--- config.mk ---
export PLATFORM = ihp-sg13g2
export DESIGN_NAME = req_ack_window_gen_flat
export DESIGN_NICKNAME = d
export VERILOG_FILES = /design/src/rtl/req_ack_window_if.sv /design/src/rtl/req_ack_window_gen.sv /design/src/flat_wrapper.sv
export SDC_FILE = /design/constraint.sdc
export NUM_CORES = 1
export LEC_CHECK = 0
export BUFFER_PORTS_ARGS = -buffer_cell sg13g2_buf_2
export CORE_MARGIN = 24
export CORE_UTILIZATION = 35
export CTS_BUF_LIST = sg13g2_buf_4 sg13g2_buf_8 sg13g2_buf_16
export CTS_CLUSTER_SIZE = 8
export DETAILED_ROUTE_END_ITERATION = 8
export PLACE_DENSITY_LB_ADDON = 0.08
export SLEW_MARGIN = 5
export SYNTH_ARGS = -nofsm -noshare
export SYNTH_HDL_FRONTEND = slang
export SYNTH_SLANG_ARGS = --single-unit
--- constraint.sdc ---
create_clock -name clk -period 1.6 [get_ports clk]
set_input_delay 0 -clock clk [delete_from_list [all_inputs] [get_ports clk]]
set_output_delay 0 -clock clk [all_outputs]
set_load 0.01 [all_outputs]
--- src/rtl/req_ack_window_if.sv ---
// rtl/req_ack_window_if.sv - handshake and status bundle for the req/ack window generator
interface req_ack_window_if #(
    parameter int DEPTH = 4
) ();
    localparam int PW = $clog2(DEPTH + 1);

    logic          req;
    logic          stall;
    logic          ack;
    logic [PW-1:0] pending;
    logic          full;
    logic          drop;
    logic          late;
    logic [7:0]    late_cnt;

    modport master (
        output req,
        output stall,
        input  ack,
        input  pending,
        input  full,
        input  drop,
        input  late,
        input  late_cnt
    );

    modport slave (
        input  req,
        input  stall,
        output ack,
        output pending,
        output full,
        output drop,
        output late,
        output late_cnt
    );
endinterface

--- src/rtl/req_ack_window_gen.sv ---
// rtl/req_ack_window_gen.sv - bounded-latency ack generator with age-tracking request FIFO
module req_ack_window_gen #(
    parameter int MIN_LAT = 1,
    parameter int MAX_LAT = 2,
    parameter int DEPTH   = 4,
    parameter int AGE_W   = 3
) (
    input  logic               clk,
    input  logic               rst,
    req_ack_window_if.slave    bus
);
    localparam int PW    = $clog2(DEPTH + 1);
    localparam int PTR_W = (DEPTH > 1) ? $clog2(DEPTH) : 1;
    localparam int SUM_W = ((PW > 8) ? PW : 8) + 1;

    localparam logic [AGE_W-1:0] AGE_MAX  = {AGE_W{1'b1}};
    localparam logic [AGE_W-1:0] AGE_MIN  = AGE_W'(MIN_LAT);
    localparam logic [AGE_W-1:0] AGE_LATE = AGE_W'(MAX_LAT);
    localparam logic [AGE_W-1:0] AGE_NEW  = AGE_W'(1);
    localparam logic [PTR_W-1:0] PTR_LAST = PTR_W'(DEPTH - 1);
    localparam logic [PW-1:0]    CNT_FULL = PW'(DEPTH);
    localparam logic [SUM_W-1:0] CNT_SAT  = SUM_W'(255);

    generate
        if (MIN_LAT < 1 || MIN_LAT > MAX_LAT) begin : g_bad_lat
            $error("req_ack_window_gen: need 1 <= MIN_LAT <= MAX_LAT");
        end
        if (DEPTH < 1) begin : g_bad_depth
            $error("req_ack_window_gen: DEPTH must be at least 1");
        end
        if ((2 ** AGE_W) - 1 <= MAX_LAT) begin : g_bad_age
            $error("req_ack_window_gen: AGE_W too narrow for MAX_LAT");
        end
    endgenerate

    logic [DEPTH-1:0] slot_valid;
    logic [AGE_W-1:0] slot_age [DEPTH];
    logic [PTR_W-1:0] rd_ptr;
    logic [PTR_W-1:0] wr_ptr;
    logic [PW-1:0]    count;
    logic             late_q;
    logic [7:0]       late_cnt_q;

    logic             head_valid;
    logic [AGE_W-1:0] head_age;
    logic             full;
    logic             ack;
    logic             drop;
    logic             do_pop;
    logic             do_push;
    logic [PW-1:0]    late_n;
    logic [SUM_W-1:0] late_sum;
    logic [7:0]       late_cnt_next;

    function automatic logic [PTR_W-1:0] ptr_inc(input logic [PTR_W-1:0] p);
        return (p == PTR_LAST) ? '0 : p + PTR_W'(1);
    endfunction

    assign head_valid = slot_valid[rd_ptr];
    assign head_age   = slot_age[rd_ptr];
    assign full       = (count == CNT_FULL);

    // ack depends only on registered state and stall, never on req
    assign ack     = !rst && head_valid && (head_age >= AGE_MIN) && !bus.stall;
    assign drop    = !rst && bus.req && full && !ack;
    assign do_pop  = ack;
    assign do_push = !rst && bus.req && (!full || do_pop);

    // Entries sitting at MAX_LAT that are not leaving now have missed their window
    always_comb begin
        late_n = '0;
        for (int i = 0; i < DEPTH; i++) begin
            if (slot_valid[i] && (slot_age[i] == AGE_LATE) &&
                !(do_pop && (PTR_W'(i) == rd_ptr))) begin
                late_n = late_n + PW'(1);
            end
        end
    end

    assign late_sum      = SUM_W'(late_cnt_q) + SUM_W'(late_n);
    assign late_cnt_next = (late_sum > CNT_SAT) ? 8'hff : late_sum[7:0];

    always_ff @(posedge clk) begin
        if (rst) begin
            slot_valid <= '0;
            for (int i = 0; i < DEPTH; i++) begin
                slot_age[i] <= '0;
            end
            rd_ptr     <= '0;
            wr_ptr     <= '0;
            count      <= '0;
            late_q     <= 1'b0;
            late_cnt_q <= '0;
        end else begin
            for (int i = 0; i < DEPTH; i++) begin
                if (slot_valid[i] && (slot_age[i] != AGE_MAX)) begin
                    slot_age[i] <= slot_age[i] + AGE_W'(1);
                end
            end
            if (do_pop) begin
                slot_valid[rd_ptr] <= 1'b0;
                rd_ptr             <= ptr_inc(rd_ptr);
            end
            // When full, wr_ptr equals rd_ptr; the push below overrides the pop clear
            if (do_push) begin
                slot_valid[wr_ptr] <= 1'b1;
                slot_age[wr_ptr]   <= AGE_NEW;
                wr_ptr             <= ptr_inc(wr_ptr);
            end
            if (do_push && !do_pop) begin
                count <= count + PW'(1);
            end else if (do_pop && !do_push) begin
                count <= count - PW'(1);
            end
            if (late_n != '0) begin
                late_q     <= 1'b1;
                late_cnt_q <= late_cnt_next;
            end
        end
    end

    assign bus.ack      = ack;
    assign bus.pending  = count;
    assign bus.full     = full;
    assign bus.drop     = drop;
    assign bus.late     = late_q;
    assign bus.late_cnt = late_cnt_q;
endmodule
--- src/flat_wrapper.sv ---
// flat-port wrapper written by rule: the top's interface ports become plain ports
module req_ack_window_gen_flat 
#(
    parameter int MIN_LAT = 1,
    parameter int MAX_LAT = 2,
    parameter int DEPTH   = 4,
    parameter int AGE_W   = 3
)
  (clk, rst, bus_req, bus_stall, bus_ack, bus_pending, bus_full, bus_drop, bus_late, bus_late_cnt);
  req_ack_window_if #(.DEPTH(DEPTH)) bus_i ();
  input  logic clk;
  input  logic rst;
  input wire logic [$bits(bus_i.req)-1:0] bus_req;
  input wire logic [$bits(bus_i.stall)-1:0] bus_stall;
  output wire logic [$bits(bus_i.ack)-1:0] bus_ack;
  output wire logic [$bits(bus_i.pending)-1:0] bus_pending;
  output wire logic [$bits(bus_i.full)-1:0] bus_full;
  output wire logic [$bits(bus_i.drop)-1:0] bus_drop;
  output wire logic [$bits(bus_i.late)-1:0] bus_late;
  output wire logic [$bits(bus_i.late_cnt)-1:0] bus_late_cnt;
  assign bus_i.req = bus_req;
  assign bus_i.stall = bus_stall;
  assign bus_ack = bus_i.ack;
  assign bus_pending = bus_i.pending;
  assign bus_full = bus_i.full;
  assign bus_drop = bus_i.drop;
  assign bus_late = bus_i.late;
  assign bus_late_cnt = bus_i.late_cnt;
  req_ack_window_gen #(.MIN_LAT(MIN_LAT), .MAX_LAT(MAX_LAT), .DEPTH(DEPTH), .AGE_W(AGE_W)) u_core (.clk(clk), .rst(rst), .bus(bus_i));
endmodule
--- ihp-sg13g2_excerpts/config.mk ---
# From ihp-sg13g2/config.mk (excerpt)
# The design's config.mk overrides what is set with ?=.
export DONT_USE_CELLS += \
sg13g2_lgcp_1 \
sg13g2_sighold \
sg13g2_slgcp_1 \
sg13g2_dfrbp_2
export CORE_MARGIN ?= 17.5
export PLACE_DENSITY ?= 0.65
export MIN_ROUTING_LAYER    ?= Metal2
export MAX_ROUTING_LAYER    ?= Metal5
--- ihp-sg13g2_excerpts/tech.lef ---
# From ihp-sg13g2/lef/sg13g2_tech.lef (excerpt)
LAYER Metal1
  TYPE ROUTING ;
  DIRECTION HORIZONTAL ;
  PITCH 0.42 ;
  WIDTH 0.16 ;
END Metal1
LAYER Metal2
  TYPE ROUTING ;
  DIRECTION VERTICAL ;
  PITCH 0.48 ;
  WIDTH 0.20 ;
END Metal2
LAYER Metal3
  TYPE ROUTING ;
  DIRECTION HORIZONTAL ;
  PITCH 0.42 ;
  WIDTH 0.20 ;
END Metal3
LAYER Metal4
  TYPE ROUTING ;
  DIRECTION VERTICAL ;
  PITCH 0.48 ;
  WIDTH 0.20 ;
END Metal4
LAYER Metal5
  TYPE ROUTING ;
  DIRECTION HORIZONTAL ;
  PITCH 0.42 ;
  WIDTH 0.20 ;
END Metal5
# From ihp-sg13g2/lef/sg13g2_stdcell.lef (excerpt)
SITE CoreSite
  CLASS CORE ;
  SIZE 0.48 BY 3.78 ;
END CoreSite
--- ihp-sg13g2_excerpts/setRC.tcl ---
# From ihp-sg13g2/setRC.tcl (excerpt)
# Resistance in kohm and capacitance in pF, per um of wire. Final timing uses extracted values instead.
set_layer_rc -layer Metal2 -resistance 2.53519E-03 -capacitance 1.69121E-04
set_layer_rc -layer Metal3 -resistance 1.54329E-03 -capacitance 1.82832E-04
set_layer_rc -layer Metal4 -resistance 6.31424E-04 -capacitance 1.66454E-04
set_layer_rc -layer Metal5 -resistance 6.84051E-04 -capacitance 8.57431E-05
set_wire_rc -signal -resistance 2.07259E-03 -capacitance 1.73072E-04
set_wire_rc -clock -resistance 2.48603E-03 -capacitance 1.44812E-04
--- ihp-sg13g2_excerpts/cells.lib ---
/* Parts of the Liberty data used for synthesis and timing (excerpt, values as in the source). It
   holds, for a selection of cell families, the type with the most instances after synthesis of run
   1. Some cells of the worst setup path after layout of run 1 are included. Delay tables are given
   for some arcs of that path, cut to the rows and columns near its slews and loads. Where several
   tables fit an arc's edges, the slowest sets its delay; tables that set no delay on this path are
   left out. Other cells, attributes and tables are omitted. */
/* ihp-sg13g2/lib/sg13g2_stdcell_typ_1p20V_25C.lib */
library (sg13g2_stdcell_typ_1p20V_25C) {
  delay_model : table_lookup;
  capacitive_load_unit (1,pf);
  leakage_power_unit : "1pW";
  time_unit : "1ns";
  voltage_unit : "1V";
  nom_temperature : 25;
  nom_voltage : 1.2;
  operating_conditions (sg13g2_stdcell_typ_1p20V_25C) {
    process : 1;
    temperature : 25;
    voltage : 1.2;
  }
  lu_table_template (TIMING_DELAY_7x7ds1) {
    variable_1 : input_net_transition;
    variable_2 : total_output_net_capacitance;
  }
  cell (sg13g2_a21oi_1) {
    area : 9.072;
    cell_leakage_power : 114.477;
    pin (Y) {
      direction : "output";
      function : "!((A1*A2)+B1)";
      max_capacitance : 0.3;
    }
    pin (A1) {
      direction : "input";
      capacitance : 0.00301392;
      rise_capacitance : 0.00298592;
      fall_capacitance : 0.00304192;
    }
    pin (A2) {
      direction : "input";
      capacitance : 0.00304949;
      rise_capacitance : 0.00309582;
      fall_capacitance : 0.00300316;
    }
    pin (B1) {
      direction : "input";
      capacitance : 0.00287829;
      rise_capacitance : 0.0029488;
      fall_capacitance : 0.00280779;
    }
  }
  cell (sg13g2_a221oi_1) {
    area : 14.5152;
    pin (Y) {
      direction : "output";
      function : "!((A1*A2)+(B1*B2)+C1)";
      max_capacitance : 0.3;
      timing () {
        related_pin : "A2";
        timing_sense : negative_unate;
        timing_type : combinational;
        when : "(A1 * !B1 * !B2 * !C1)";
        cell_fall (TIMING_DELAY_7x7ds1) {
          index_1 ("0.0186, 0.0966");
          index_2 ("0.001, 0.0234");
          values ( \
            "0.0552026, 0.155315", \
            "0.0883934, 0.192661" \
          );
        }
      }
    }
    pin (A1) {
      direction : "input";
      capacitance : 0.00296655;
      rise_capacitance : 0.00294125;
      fall_capacitance : 0.00299185;
    }
    pin (A2) {
      direction : "input";
      capacitance : 0.00300247;
      rise_capacitance : 0.00305076;
      fall_capacitance : 0.00295419;
    }
    pin (B1) {
      direction : "input";
      capacitance : 0.00292453;
      rise_capacitance : 0.00291621;
      fall_capacitance : 0.00293285;
    }
    pin (B2) {
      direction : "input";
      capacitance : 0.00302059;
      rise_capacitance : 0.00308525;
      fall_capacitance : 0.00295594;
    }
    pin (C1) {
      direction : "input";
      capacitance : 0.0028559;
      rise_capacitance : 0.00293337;
      fall_capacitance : 0.00277843;
    }
  }
  cell (sg13g2_buf_2) {
    area : 9.072;
    pin (X) {
      direction : "output";
      function : "A";
      max_capacitance : 0.6;
      timing () {
        related_pin : "A";
        timing_sense : positive_unate;
        timing_type : combinational;
        cell_fall (TIMING_DELAY_7x7ds1) {
          index_1 ("0.0186, 0.0966");
          index_2 ("0.001, 0.0468, 0.078");
          values ( \
            "0.0610477, 0.122568, 0.157706", \
            "0.0973287, 0.160149, 0.195372" \
          );
        }
      }
    }
    pin (A) {
      direction : "input";
      capacitance : 0.00261926;
      rise_capacitance : 0.002663;
      fall_capacitance : 0.00257552;
    }
  }
  cell (sg13g2_dfrbpq_1) {
    area : 48.9888;
    cell_leakage_power : 510.516;
    pin (Q) {
      direction : "output";
      function : "IQ";
      max_capacitance : 0.3;
    }
    pin (CLK) {
      direction : "input";
      capacitance : 0.00276968;
      rise_capacitance : 0.00296935;
      fall_capacitance : 0.00253673;
    }
    pin (D) {
      direction : "input";
      capacitance : 0.00141962;
      rise_capacitance : 0.00140953;
      fall_capacitance : 0.00142972;
    }
    pin (RESET_B) {
      direction : "input";
      capacitance : 0.00508666;
      rise_capacitance : 0.00509659;
      fall_capacitance : 0.00507838;
    }
    ff (IQ,IQN) {
      clear : "RESET_B'";
      clocked_on : "CLK";
      next_state : "D";
    }
  }
  cell (sg13g2_dfrbpq_2) {
    area : 50.8032;
    pin (Q) {
      direction : "output";
      function : "IQ";
      max_capacitance : 0.6;
      timing () {
        related_pin : "CLK";
        timing_sense : non_unate;
        timing_type : rising_edge;
        cell_fall (TIMING_DELAY_7x7ds1) {
          index_1 ("0.0186, 0.0966");
          index_2 ("0.001, 0.0468, 0.078");
          values ( \
            "0.166796, 0.229169, 0.264228", \
            "0.204373, 0.266674, 0.301771" \
          );
        }
      }
    }
    pin (CLK) {
      direction : "input";
      capacitance : 0.00277906;
      rise_capacitance : 0.00297907;
      fall_capacitance : 0.00254571;
    }
    pin (D) {
      direction : "input";
      capacitance : 0.00142328;
      rise_capacitance : 0.00141333;
      fall_capacitance : 0.00143324;
    }
    pin (RESET_B) {
      direction : "input";
      capacitance : 0.00513072;
      rise_capacitance : 0.00514108;
      fall_capacitance : 0.00512209;
    }
    ff (IQ,IQN) {
      clear : "RESET_B'";
      clocked_on : "CLK";
      next_state : "D";
    }
  }
  cell (sg13g2_nand2_1) {
    area : 7.2576;
    cell_leakage_power : 81.2456;
    pin (Y) {
      direction : "output";
      function : "!(A*B)";
      max_capacitance : 0.3;
    }
    pin (A) {
      direction : "input";
      capacitance : 0.00288593;
      rise_capacitance : 0.00292764;
      fall_capacitance : 0.00284422;
    }
    pin (B) {
      direction : "input";
      capacitance : 0.00297812;
      rise_capacitance : 0.00309603;
      fall_capacitance : 0.0028602;
    }
  }
  cell (sg13g2_nand3_1) {
    area : 9.072;
    pin (Y) {
      direction : "output";
      function : "!(A*B*C)";
      max_capacitance : 0.3;
      timing () {
        related_pin : "A";
        timing_sense : negative_unate;
        timing_type : combinational;
        cell_fall (TIMING_DELAY_7x7ds1) {
          index_1 ("0.0186, 0.0966");
          index_2 ("0.001, 0.0234, 0.039");
          values ( \
            "0.0439296, 0.180243, 0.273306", \
            "0.0694206, 0.217081, 0.310674" \
          );
        }
      }
    }
    pin (A) {
      direction : "input";
      capacitance : 0.00287977;
      rise_capacitance : 0.00291574;
      fall_capacitance : 0.0028438;
    }
    pin (B) {
      direction : "input";
      capacitance : 0.00300949;
      rise_capacitance : 0.00311491;
      fall_capacitance : 0.00290407;
    }
    pin (C) {
      direction : "input";
      capacitance : 0.00297917;
      rise_capacitance : 0.00310025;
      fall_capacitance : 0.00285809;
    }
  }
  cell (sg13g2_nor2_1) {
    area : 7.2576;
    cell_leakage_power : 82.9235;
    pin (Y) {
      direction : "output";
      function : "!(A+B)";
      max_capacitance : 0.3;
    }
    pin (A) {
      direction : "input";
      capacitance : 0.00304068;
      rise_capacitance : 0.00301218;
      fall_capacitance : 0.00306918;
    }
    pin (B) {
      direction : "input";
      capacitance : 0.00291906;
      rise_capacitance : 0.00299277;
      fall_capacitance : 0.00284534;
    }
  }
  cell (sg13g2_nor2_2) {
    area : 10.8864;
    pin (Y) {
      direction : "output";
      function : "!(A+B)";
      max_capacitance : 0.3;
      timing () {
        related_pin : "B";
        timing_sense : negative_unate;
        timing_type : combinational;
        cell_rise (TIMING_DELAY_7x7ds1) {
          index_1 ("0.0186, 0.0966, 0.174");
          index_2 ("0.001, 0.0234");
          values ( \
            "0.0310609, 0.0993172", \
            "0.0515849, 0.133242", \
            "0.062146, 0.161613" \
          );
        }
      }
    }
    pin (A) {
      direction : "input";
      capacitance : 0.00580332;
      rise_capacitance : 0.0057576;
      fall_capacitance : 0.00584904;
    }
    pin (B) {
      direction : "input";
      capacitance : 0.00560432;
      rise_capacitance : 0.00575112;
      fall_capacitance : 0.00545751;
    }
  }
  cell (sg13g2_o21ai_1) {
    area : 9.072;
    cell_leakage_power : 126.64;
    pin (Y) {
      direction : "output";
      function : "!((A1+A2)*B1)";
      max_capacitance : 0.3;
      timing () {
        related_pin : "B1";
        timing_sense : negative_unate;
        timing_type : combinational;
        when : "(!A1 * A2)";
        cell_rise (TIMING_DELAY_7x7ds1) {
          index_1 ("0.0186, 0.0966, 0.174");
          index_2 ("0.001, 0.0234");
          values ( \
            "0.0262113, 0.103863", \
            "0.049992, 0.147256", \
            "0.0625123, 0.18345" \
          );
        }
      }
    }
    pin (A1) {
      direction : "input";
      capacitance : 0.00337155;
      rise_capacitance : 0.00346418;
      fall_capacitance : 0.00327892;
    }
    pin (A2) {
      direction : "input";
      capacitance : 0.0033406;
      rise_capacitance : 0.00352754;
      fall_capacitance : 0.00315366;
    }
    pin (B1) {
      direction : "input";
      capacitance : 0.00320963;
      rise_capacitance : 0.00329962;
      fall_capacitance : 0.00311964;
    }
  }
}
Cells and area after synthesis of run 1, for the excerpt's cell types
Instances and area: dfrbpq_1 (count 34, total area 1665.6 sq um); nor2_1 (count 30, total area 217.7 sq um); o21ai_1 (count 27, total area 244.9 sq um); nand2_1 (count 24, total area 174.2 sq um); a21oi_1 (count 22, total area 199.6 sq um); nand3_1 (count 9, total area 81.6 sq um); a221oi_1 (count 2, total area 29.0 sq um); types not in the excerpt (21) (count 99, total area 1019.5 sq um); all cells (count 247, total area 3632.2 sq um).

Slew, load and delay along the final worst setup path of run 1
With extracted wires. A load is pins plus wire; the timer also models wire resistance, so a delay can differ from the table's value at that load.

Kind: reg2reg. Launch clock arrival: 0.2233 ns.

Arcs: dfrbpq_2 (arc CLK to Q, edge in and out rise to fall, wire delay to the input 0.0000 ns, input slew 0.0379 ns, fanout 4, load 0.0135 pF, cell delay 0.1931 ns); buf_2 (arc A to X, edge in and out fall to fall, wire delay to the input 0.0001 ns, input slew 0.0338 ns, fanout 1, load 0.0072 pF, cell delay 0.0764 ns); nor2_2 (arc B to Y, edge in and out fall to rise, wire delay to the input 0.0001 ns, input slew 0.0246 ns, fanout 1, load 0.0035 pF, cell delay 0.0404 ns); a221oi_1 (arc A2 to Y, edge in and out rise to fall, wire delay to the input 0.0000 ns, input slew 0.0352 ns, fanout 1, load 0.0030 pF, cell delay 0.0714 ns); buf_2 (arc A to X, edge in and out fall to fall, wire delay to the input 0.0000 ns, input slew 0.0716 ns, fanout 6, load 0.0246 pF, cell delay 0.1176 ns); buf_2 (arc A to X, edge in and out fall to fall, wire delay to the input 0.0003 ns, input slew 0.0504 ns, fanout 2, load 0.0084 pF, cell delay 0.0858 ns); buf_2 (arc A to X, edge in and out fall to fall, wire delay to the input 0.0001 ns, input slew 0.0267 ns, fanout 2, load 0.0083 pF, cell delay 0.0747 ns); buf_1 (arc A to X, edge in and out fall to fall, wire delay to the input 0.0001 ns, input slew 0.0259 ns, fanout 1, load 0.0045 pF, cell delay 0.0644 ns); buf_1 (arc A to X, edge in and out fall to fall, wire delay to the input 0.0000 ns, input slew 0.0240 ns, fanout 1, load 0.0044 pF, cell delay 0.0632 ns); o21ai_1 (arc A2 to Y, edge in and out fall to rise, wire delay to the input 0.0000 ns, input slew 0.0235 ns, fanout 1, load 0.0050 pF, cell delay 0.0887 ns); nand3_1 (arc A to Y, edge in and out rise to fall, wire delay to the input 0.0000 ns, input slew 0.0840 ns, fanout 1, load 0.0049 pF, cell delay 0.0908 ns); a21oi_1 (arc B1 to Y, edge in and out fall to rise, wire delay to the input 0.0000 ns, input slew 0.0730 ns, fanout 1, load 0.0040 pF, cell delay 0.0820 ns); o21ai_1 (arc A1 to Y, edge in and out rise to fall, wire delay to the input 0.0000 ns, input slew 0.0672 ns, fanout 2, load 0.0125 pF, cell delay 0.1143 ns); a21oi_2 (arc A2 to Y, edge in and out fall to rise, wire delay to the input 0.0002 ns, input slew 0.0991 ns, fanout 7, load 0.0346 pF, cell delay 0.1821 ns); buf_1 (arc A to X, edge in and out rise to rise, wire delay to the input 0.0006 ns, input slew 0.1716 ns, fanout 1, load 0.0035 pF, cell delay 0.1106 ns); nand3_1 (arc A to Y, edge in and out rise to fall, wire delay to the input 0.0000 ns, input slew 0.0302 ns, fanout 1, load 0.0039 pF, cell delay 0.0658 ns); o21ai_1 (arc B1 to Y, edge in and out fall to rise, wire delay to the input 0.0000 ns, input slew 0.0602 ns, fanout 1, load 0.0018 pF, cell delay 0.0418 ns).

Arrival time: 1.7880 ns. Required time: 1.7038 ns. Setup slack: -0.0841 ns.

==> metrics.cfg, run 1 <==
[pwr]
power_density_mw_per_mm2=363
ir_worst_vdd_mv=11.2
cellLeakagePower_nw=337

[cells_and_area]
area_growth_pct=31.8
drive_gt1_share_pct=14.9
nets=383
antenna_cells=0
fin_area_mm2=0.00479
post-route-util_pct=47.9

[global_routing]
grt_max_degree=9
gr-total-overflow=0
grt_pass1_wl_um=11700
grt_pass1_vias=2063
antenna_found_initial=0
grtUsageTotal_pct=4.69

[detailed_routing]
drtPass1Iterations=4
drt_iter0_markers=107
wl_um=7050
vias=2019
post_drt_wl_per_cell_um=18.4
via_per_inst=5.27
postRouteAntennaNets=0
drc=0

[clock_network]
cts_buffers=9
clock_tree.root_cell=buf_4
cts_max_path_buffers=2
clk_latency_ns=0.23
tritoncts=done
clkSlewWorstSetupHoldPaths_ns=0.04
h-tree-depth=3
cts.sinks=34

[worst_setup_path]
worstRegToRegCells=16
worst_path_max_delay_cell=dfrbpq_2
critical_path.top_delay_family=buffers and inverters
cp_max_fo=7
cp_common_cell=buf_2
critical_path_required_ns=1.70
crit_chain=buf_2, nor2_2, a221oi_1, buf_2, buf_2, buf_2, buf_1, buf_1, o21ai_1, nand3_1, a21oi_1, o21ai_1, a21oi_2, buf_1, nand3_1, o21ai_1
r2r-end=u_core.bus.late_cnt[6]$_SDFFE_PP0P_
path_class=register to register
crit_buf_inv=7
end_kind=register
rrSetupSlack_ns=-0.08
cp-start-kind=register
cp_data_arrival_time_ns=1.79
slowest_delay_ns=0.19

[synthesis]
syn_inst=247
syn_area_per_cell_um2=14.7
yosysSeqAreaShare_pct=45.9
synth_cell_types=28
syn_area_mm2=0.00363
synth_seq_cells=34
synthSimpleGateAreaFrac_pct=27.0
synth_comb_area_leader=simple AND/OR/NAND/NOR gates
ys_warn_count=1
synth_compound_area_share_pct=15.2
synthMuxAreaShare_pct=1.55
yosys.area_share.xor_xnor_pct=5.99

[floorplanning]
initial_core_util_pct=36.3
rows=26
tap-cell-count=0
die_w_um=150
coreArea_mm2=0.0100
dieArea_mm2=0.0225
die_h_um=150
io_pins=19

[sta]
finalSetupViolations=8
timing.final.crit_share_pct=105
slew_headroom_pct=91.6
finalHoldViolCount=0
drv_fanout=0
worstMarginPinSlew_ns=0.211
fmax_mhz=594
skew_ns=0.00454
fin_ws_ns=-0.0841
drv_slew=0
period_minus_slack_ns=1.68
rsz0062_at_grt=yes

[place]
port_buffers=18
place_area_mm2=0.00438
gp_congestion=0.444
dp_hpwl_um=5440

[min_path]
hold_depth=3
hp-start=rst
min_path_type=input port to register
holdPathEnd=u_core.wr_ptr[1]$_SDFFE_PP0P_

[outcome]
outcome=complete, but fails checks
violations=setup timing

[flow_run]
drv_cap=0

report_power, final:
part	internal [mW]	switching, mW	total [mW]
Combinational	0.0513	0.0711	0.122
Sequential	1.18	0.0111	1.19
Clock	0.217	0.213	0.430
final cells by class:
class / count / area, um2
Timing Repair Buffer: 95 / 758
Sequential cell: 34 / 1670
Clock buffer: 9 / 131
Fill cell: 632 / 5210
Multi-Input combinational cell: 189 / 1870
Clock inverter: 6 / 32.7
Inverter: 16 / 87.1
Tie cell: 34 / 247
per-stage QoR:
step	cells	hold slack [ns]	worst slack [ns]	power, mW	setup TNS, ns
floorplan	280	0.125	0.0533	1.27	0
detailed placement	346	0.170	-0.180	1.31	-2.80
finish	383	0.0537	-0.0841	1.74	-0.526
CTS	376	0.0524	-0.0457	1.76	-0.236
global placement	346	0.170	-0.166	1.31	-1.95
global route	383	0.0461	-0.257	1.83	-3.18
registers in the layout, indices dropped and copies added (netlist names), named ones only:
| name | cells |
|---|---|
| u_core.slot_age | 12 |
| u_core.bus.late | 1 |
| u_core.rd_ptr | 2 |
| u_core.bus.pending | 3 |
| u_core.bus.late_cnt | 8 |
| u_core.wr_ptr | 2 |
| u_core.slot_valid | 4 |
worst max path at each step:
stage                     slack, ns                                  end  cells after the start  startpoint
after detailed placement      -0.18  u_core.bus.late_cnt[5]$_SDFFE_PP0P_                      9    register
after floorplan                0.05  u_core.bus.late_cnt[5]$_SDFFE_PP0P_                     10    register
after CTS                     -0.05  u_core.bus.late_cnt[6]$_SDFFE_PP0P_                     13    register
after global routing          -0.26  u_core.bus.late_cnt[6]$_SDFFE_PP0P_                     14    register
after global placement        -0.17  u_core.bus.late_cnt[5]$_SDFFE_PP0P_                      9    register
final                         -0.08  u_core.bus.late_cnt[6]$_SDFFE_PP0P_                     16    register
worst min-delay path: cells and delay by family:
kind / cells / cell delay, ns
AO/OA/AOI/OAI: 1 / 0.05
buffers and inverters: 2 / 0.20
per-layer routing:
layer | wire, um | vias to the layer above | GRT usage [%]
Metal1 | - | 1109 | -
Metal2 | 3940 | 879 | 12.3
Metal3 | 3010 | 31 | 7.11
Metal4 | 106 | 0 | 0
Metal5 | 0 | - | 0
Yosys cell counts, drive strengths merged:
master / n / area [um2]
nor2b: 7 / 63.5
xnor2: 11 / 160
nand2b: 4 / 36.3
nand2: 25 / 185
a221oi: 2 / 29.0
o21ai: 27 / 245
and2: 9 / 81.6
a21oi: 23 / 214
dfrbpq: 34 / 1670
nor4: 5 / 54.4
mux4: 1 / 38.1
and4: 1 / 14.5
nor3: 17 / 169
xor2: 4 / 58.1
inv: 16 / 87.1
nand3: 9 / 81.6
tiehi: 1 / 7.26
nand4: 3 / 32.7
buf: 7 / 65.3
a22oi: 6 / 65.1
nor2: 30 / 218
mux2: 1 / 18.1
and3: 2 / 25.4
or2: 2 / 18.1
what timing repair did:
| action | 4_1_cts | 5_1_grt |
|---|---|---|
| hold buffers | 1 | 0 |
| hold endpoints to repair | 2 | 0 |
| setup buffers | 14 | 8 |
| gates resized for setup | 6 | 14 |
| pin swaps | 14 | 16 |
| setup endpoints to repair | 30 | 28 |
logic make-up after synthesis:
kind of cell / count (synthesis)
simple gates: 114
compound gates: 58
flops: 34
buf+inv: 23
xor+xnor: 15
mux: 2
other cells: 1
placed cells by master, fill, tap and decap left out, types with 14 or more instances in the layout:
cell type,Yosys,final
buf_2,0,29
tiehi,1,34
nor2_1,30,26
buf_1,5,64
inv_1,16,22
dfrbpq_1,34,33
a21oi_1,22,21
nand2_1,24,21
nor3_1,15,14
o21ai_1,27,27
Power figures use the tool's default switching activity.
==> run 2, diff against run 1 <==
--- a/config.mk
+++ b/config.mk
@@ -5,12 +5,14 @@
 export SDC_FILE = /design/constraint.sdc
 export NUM_CORES = 1
 export LEC_CHECK = 0
-export BUFFER_PORTS_ARGS = -buffer_cell sg13g2_buf_2
+export CELL_PAD_IN_SITES_DETAIL_PLACEMENT = 1
+export CELL_PAD_IN_SITES_GLOBAL_PLACEMENT = 1
 export CORE_MARGIN = 24
 export CORE_UTILIZATION = 35
 export CTS_BUF_LIST = sg13g2_buf_4 sg13g2_buf_8 sg13g2_buf_16
 export CTS_CLUSTER_SIZE = 8
 export DETAILED_ROUTE_END_ITERATION = 8
+export DONT_BUFFER_PORTS = 1
 export PLACE_DENSITY_LB_ADDON = 0.08
 export SLEW_MARGIN = 5
 export SYNTH_ARGS = -nofsm -noshare
==> run 2 against run 1 <==
Net effect:
- final area shrank 0.57%
- combinational power shrank 4%
- largest power group unchanged
- non-clock buffer count shrank 14
- the run ends with fanout limit, setup timing unresolved
- worst setup slack lost 0.11 ns
- utilization shrank 0.27 points
- sequential cell count is the same
==> metrics.cfg, run 2 (synthesis gave the netlist of run 1 again) <==
[clock_network]
cts_buffers=9  ; unchanged
clkSlewWorstSetupHoldPaths_ns=0.04  ; about the same
cts_max_path_buffers=2  ; unchanged
cts.sinks=34  ; unchanged
clock_tree.root_cell=buf_4
clk_latency_ns=0.23  ; about the same
h-tree-depth=3  ; unchanged
tritoncts=done

[cells_and_area]
nets=369  ; -3.7%
largest_reg_flops=12  ; unchanged
layout_common_cells=buf_1 (68), tiehi (34), dfrbpq_1 (33)
area_growth_pct=31.1
final_common_cell=buf_1
antenna_cells=0  ; unchanged
fin_area_mm2=0.00476  ; -0.57%
regMostFlops=u_core.slot_age
drive_gt1_share_pct=12.5  ; -2.4 points
post-route-util_pct=47.6  ; -0.27 points

[floorplanning]
dieArea_mm2=0.0225  ; unchanged
io_pins=19  ; unchanged
initial_core_util_pct=36.3  ; unchanged
coreArea_mm2=0.0100  ; unchanged
rows=26  ; unchanged
die_h_um=150  ; unchanged
tap-cell-count=0  ; unchanged
die_w_um=150  ; unchanged

[outcome]
violations=fanout limit, setup timing
outcome=complete, but fails checks

[pwr]
ir_worst_vdd_mv=6.21  ; -45%
seqPwrFrac_pct=68.2  ; about the same
pwr-share-clk_pct=25.0  ; +0.3 points
p_sw_uw=303  ; +2.6%
power_density_mw_per_mm2=366  ; +0.80%
p_int_mw=1.44  ; -0.27%
comb_power_share_pct=6.7  ; -0.3 points
finalPower_mw=1.74  ; +0.22%
swShare_pct=17.4  ; +0.41 points
cellLeakagePower_nw=307  ; -9.0%

[sta]
setup_tns_ns=-1.80  ; -1.27 ns
fmax_mhz=557  ; -6.1%
worstMarginPinSlew_ns=0.561  ; +0.351 ns
timing.hold.ws_ns=0.0242  ; -0.0295 ns
slew_headroom_pct=77.6  ; -14 points
finalHoldViolCount=0  ; unchanged
fin_ws_ns=-0.194  ; -0.110 ns
timing.final.crit_share_pct=112  ; +6.9 points
period_minus_slack_ns=1.79  ; +0.110 ns
finalSetupViolations=24  ; +16
drv_slew=0  ; unchanged
rsz0062_at_grt=yes
drv_fanout=1  ; +1
skew_ns=0.00453  ; -0.0000158 ns

[detailed_routing]
drc=0  ; unchanged
postRouteAntennaNets=0  ; unchanged
wl_metal3_um=3530  ; +18%
post_drt_wl_per_cell_um=21.2  ; +15%
metal4_length_um=66  ; -38%
metal2_length_um=4210  ; +6.9%
vias=1960  ; -2.9%
via_per_inst=5.31  ; +0.76%
wl_um=7810  ; +11%
drtPass1Iterations=4  ; unchanged
drt_iter0_markers=119  ; +11%

[worst_setup_path]
cp-start-kind=register
critical_path_required_ns=1.68  ; -0.02 ns
path_class=register to register
end_kind=register
cp_max_fo=6  ; -1
cp_data_arrival_time_ns=1.87  ; +0.08 ns

[global_routing]
grtUsageTotal_pct=4.95  ; +0.26 points
antenna_found_initial=0  ; unchanged
gr-total-overflow=0  ; unchanged
grt_pass1_wl_um=12400  ; +5.5%
grt_max_degree=31  ; +22
grt_pass1_vias=2129  ; +3.2%

[place]
place_area_mm2=0.00425  ; -3.0%
gp_congestion=0.469  ; +5.6%
port_buffers=0  ; -18
dp_hpwl_um=5720  ; +5.1%

[flow_run]
drv_cap=0  ; unchanged

[min_path]
min_path_type=input port to register

-- run 2: critical path, cell delays in order, from the launching register on --
cell,delay (ns)
dfrbpq_2,0.20
nor2b_2,0.09
a221oi_1,0.35
o21ai_1,0.20
a22oi_1,0.21
a22oi_1,0.13
buf_1,0.10
buf_1,0.08
nand3_1,0.06
a21oi_2,0.04
xnor2_1,0.10
o21ai_1,0.10
-- run 2: area by class of cell --
cell class              instances  area (um2)
flip-flops and latches         34        1670
clock buffers                   9         131
inverters                      16        87.1
fillers                       748        5240
clock inverters                 6        32.7
multi-input cells             189        1910
tie cells                      34         247
repair buffers                 81         682
-- run 2: what timing repair did --
item                                    4_1_cts  5_1_grt
endpoints found under the hold margin        24       23
setup buffers                                12       11
pin swaps                                    18       25
hold buffers                                  1        2
resized for setup                             8       23
endpoints found under the setup margin       26       29
-- run 2: worst paths after layout --
check,depth (start not counted),endpoint,start,slack (ns)
setup reg to reg,11,u_core.bus.late_cnt[3]$_SDFFE_PP0P_,register,-0.19
hold reg to reg,2,u_core.bus.late$_SDFFE_PP0P_,u_core.bus.late$_SDFFE_PP0P_,0.33
hold / removal,4,u_core.slot_age[0][0]$_SDFFE_PP1P_,rst,0.02
setup / recovery,11,u_core.bus.late_cnt[3]$_SDFFE_PP0P_,register,-0.19
-- run 2: stage by stage --
stage	worst slack, ns	cells
6_report	-0.194	369
5_1_grt	-0.329	369
4_1_cts	-0.0827	359
3_5_place_dp	-0.181	332
3_3_place_gp	-0.171	332
2_1_floorplan	0.0533	280
-- run 2: power by group through the flow --
stage          registers (mW)  logic [mW]  clock network [mW]
5_1_grt                  1.19       0.134               0.486
3_3_place_gp             1.20      0.0918                   0
6_report                 1.19       0.117               0.436
3_5_place_dp             1.20      0.0923                   0
4_1_cts                  1.19       0.100               0.453
2_1_floorplan            1.20      0.0700                   0
-- run 2: per-layer routing --
layer	global-route usage (%)	vias to the layer above	part of all wire (%)
Metal3	8.58	15	45
Metal1	-	1081	-
Metal2	11.5	864	54
Metal4	0	0	0.84
Metal5	0	-	0
==> run 3, diff against run 2 <==
--- a/config.mk
+++ b/config.mk
@@ -8,7 +8,7 @@
 export CELL_PAD_IN_SITES_DETAIL_PLACEMENT = 1
 export CELL_PAD_IN_SITES_GLOBAL_PLACEMENT = 1
 export CORE_MARGIN = 24
-export CORE_UTILIZATION = 35
+export CORE_UTILIZATION = 44
 export CTS_BUF_LIST = sg13g2_buf_4 sg13g2_buf_8 sg13g2_buf_16
 export CTS_CLUSTER_SIZE = 8
 export DETAILED_ROUTE_END_ITERATION = 8
==> run 3 against run 2 <==
Net effect:
- the run ends with hold timing, setup timing unresolved
- sequential share of layout area is 0.37 points lower
- utilization grew 13 points
- routed wire length increased by 6.4%
- fmax rose by 1.8%
- non-clock buffer count grew 13
- register-to-register slack gained 0.03 ns
- sequential power about the same
- clock-buffer cell count stayed put
- final area up 1.1%
- combinational power decreased by 8%
- die area fell by 14%
- hold slack got worse by 0.20 ns
- critical endpoint is now u_core.bus.late_cnt[5]$_SDFFE_PP0P_
==> metrics.cfg, run 3 (synthesis gave the netlist of run 1 again) <==
[outcome]
outcome=complete, but fails checks
violations=hold timing, setup timing

[global_routing]
grt_max_degree=31  ; unchanged
gr-total-overflow=0  ; unchanged
grt_pass1_wl_um=12900  ; +4.0%
antenna_found_initial=0  ; unchanged
grtUsageTotal_pct=5.84  ; +0.88 points
grt_pass1_vias=2080  ; -2.3%

[worst_setup_path]
cp_max_fo=7  ; +1
cp_data_arrival_time_ns=1.88  ; about the same
cp-start-kind=register
end_kind=register
critical_path_required_ns=1.72  ; +0.04 ns
worstRegToRegCells=11  ; unchanged
path_class=register to register

[sta]
finalHoldViolCount=23  ; +23
finalSetupViolations=9  ; -63%
timing.final.crit_share_pct=110  ; -2.0 points
slew_headroom_pct=90.6  ; +13 points
period_minus_slack_ns=1.76  ; -0.0320 ns
drv_slew=0  ; unchanged
timing.hold.ws_ns=-0.176  ; -0.200 ns
fin_ws_ns=-0.162  ; +0.0320 ns
skew_ns=0.00912  ; +0.00459 ns
rsz0062_at_grt=yes
drv_fanout=0  ; -1
worstMarginPinSlew_ns=0.237  ; -0.324 ns
fmax_mhz=568  ; +1.8%

[floorplanning]
io_pins=19  ; unchanged
initial_core_util_pct=46.1  ; +9.7 points
rows=23  ; -12%
tap-cell-count=0  ; unchanged
coreArea_mm2=0.00789  ; -21%
dieArea_mm2=0.0193  ; -14%
die_w_um=139  ; -7.3%
die_h_um=139  ; -7.3%

[place]
port_buffers=0  ; unchanged
gp_congestion=0.454  ; -3.2%
dp_hpwl_um=5670  ; -0.86%
dpl.cell_count=329  ; -0.90%

[pwr]
swShare_pct=17.6  ; +0.25 points
cellLeakagePower_nw=165  ; -46%
comb_power_share_pct=6.2  ; -0.5 points
p_int_mw=1.44  ; -0.34%
p_sw_uw=307  ; +1.4%
ir_worst_vdd_mv=2.91  ; -53%
power_density_mw_per_mm2=362  ; -1.1%
pwr-share-clk_pct=25.5  ; +0.5 points
seqPwrFrac_pct=68.3  ; about the same

[min_path]
hold_depth=1  ; -3
min_path_type=input port to register

[cells_and_area]
layout_common_cells=buf_1 (79), tiehi (34), dfrbpq_1 (33)
fin_cells=382  ; +3.5%
regMostFlops=u_core.slot_age
area_growth_pct=32.5
nets=382  ; +3.5%
drive_gt1_share_pct=13.4  ; +0.88 points
antenna_cells=0  ; unchanged
fillers=582  ; -22%
largest_reg_flops=12  ; unchanged
final_common_cell=buf_1

[detailed_routing]
postRouteAntennaNets=0  ; unchanged
metal2_length_um=5100  ; +21%
drt_iter0_markers=86  ; -28%
wl_metal3_um=3120  ; -12%
metal4_length_um=102  ; +55%
drtPass1Iterations=4  ; unchanged
post_drt_wl_per_cell_um=21.8  ; +2.8%
via_per_inst=5.33  ; +0.39%
wl_um=8320  ; +6.4%
vias=2037  ; +3.9%
drc=0  ; unchanged

[clock_network]
ctsHoldBuffers=3  ; +2
clk_latency_ns=0.23  ; about the same
clock_tree.root_cell=buf_4
h-tree-depth=3  ; unchanged
cts_max_path_buffers=2  ; unchanged
clkSlewWorstSetupHoldPaths_ns=0.04  ; about the same
tritoncts=done
cts_buffers=9  ; unchanged
cts.sinks=34  ; unchanged

[flow_run]
drv_cap=0  ; unchanged

run 3: changes by cell type in the layout (fill, tap and decap cells not counted), sizes merged:
cell / before / now
buf: 87 / 102
dlygate4sd3: 3 / 1
run 3: area by class of cell:
| cell class | instances | area, um2 | area share, % |
|---|---|---|---|
| multi-input cells | 189 | 1930 | 40.0 |
| flip-flops and latches | 34 | 1670 | 34.7 |
| repair buffers | 94 | 722 | 15.0 |
| tie cells | 34 | 247 | 5.13 |
| clock buffers | 9 | 131 | 2.71 |
| inverters | 16 | 87.1 | 1.81 |
| clock inverters | 6 | 32.7 | 0.679 |
run 3: power groups by stage:
stage          logic (mW)  clock network, mW  registers [mW]
4_1_cts            0.0996              0.460            1.19
3_5_place_dp       0.0909                  0            1.20
3_3_place_gp       0.0890                  0            1.20
6_report            0.108              0.445            1.19
5_1_grt             0.121              0.502            1.19
2_1_floorplan      0.0700                  0            1.20
run 3: worst paths after layout:
path                                          to  slack, ns                          from
max reg2reg  u_core.bus.late_cnt[5]$_SDFFE_PP0P_      -0.16                      register
min reg2reg         u_core.bus.late$_SDFFE_PP0P_       0.34  u_core.bus.late$_SDFFE_PP0P_
max          u_core.bus.late_cnt[5]$_SDFFE_PP0P_      -0.16                      register
min                u_core.wr_ptr[1]$_SDFFE_PP0P_      -0.18                           rst
run 3: critical path, stage by stage (launching register included):
cell and delay (ns):
dfrbpq_2 0.20, nor2b_2 0.11, a221oi_1 0.09, buf_2 0.14, o21ai_1 0.20, a22oi_1 0.18, buf_1 0.12, nand2_2 0.04
nand4_1 0.13, a21oi_2 0.19, and4_1 0.21, nor3_2 0.04
run 3: timing repair:
action                     4_1_cts  5_1_grt
setup buffers                   26       13
setup endpoints to repair       21       27
pin swaps                       23       23
gates resized for setup          9       22
hold endpoints to repair        24       23
run 3: through the flow:
step	cell area, um2	setup WS (ns)	utilization [%]	total power [mW]	TNS [ns]
6_report	4810	-0.162	61.0	1.74	-1.19
5_1_grt	4810	-0.270	61.0	1.81	-3.12
4_1_cts	4660	-0.0474	59.1	1.75	-0.283
3_5_place_dp	4220	-0.229	53.5	1.30	-1.91
3_3_place_gp	4220	-0.124	53.5	1.29	-0.869
2_1_floorplan	3870	0.0533	-	1.27	0
run 3: routing by layer:
layer	track usage [%]	share of wire, %
Metal4	0	1.2
Metal3	8.13	37
Metal2	16.2	61
Metal5	0	0
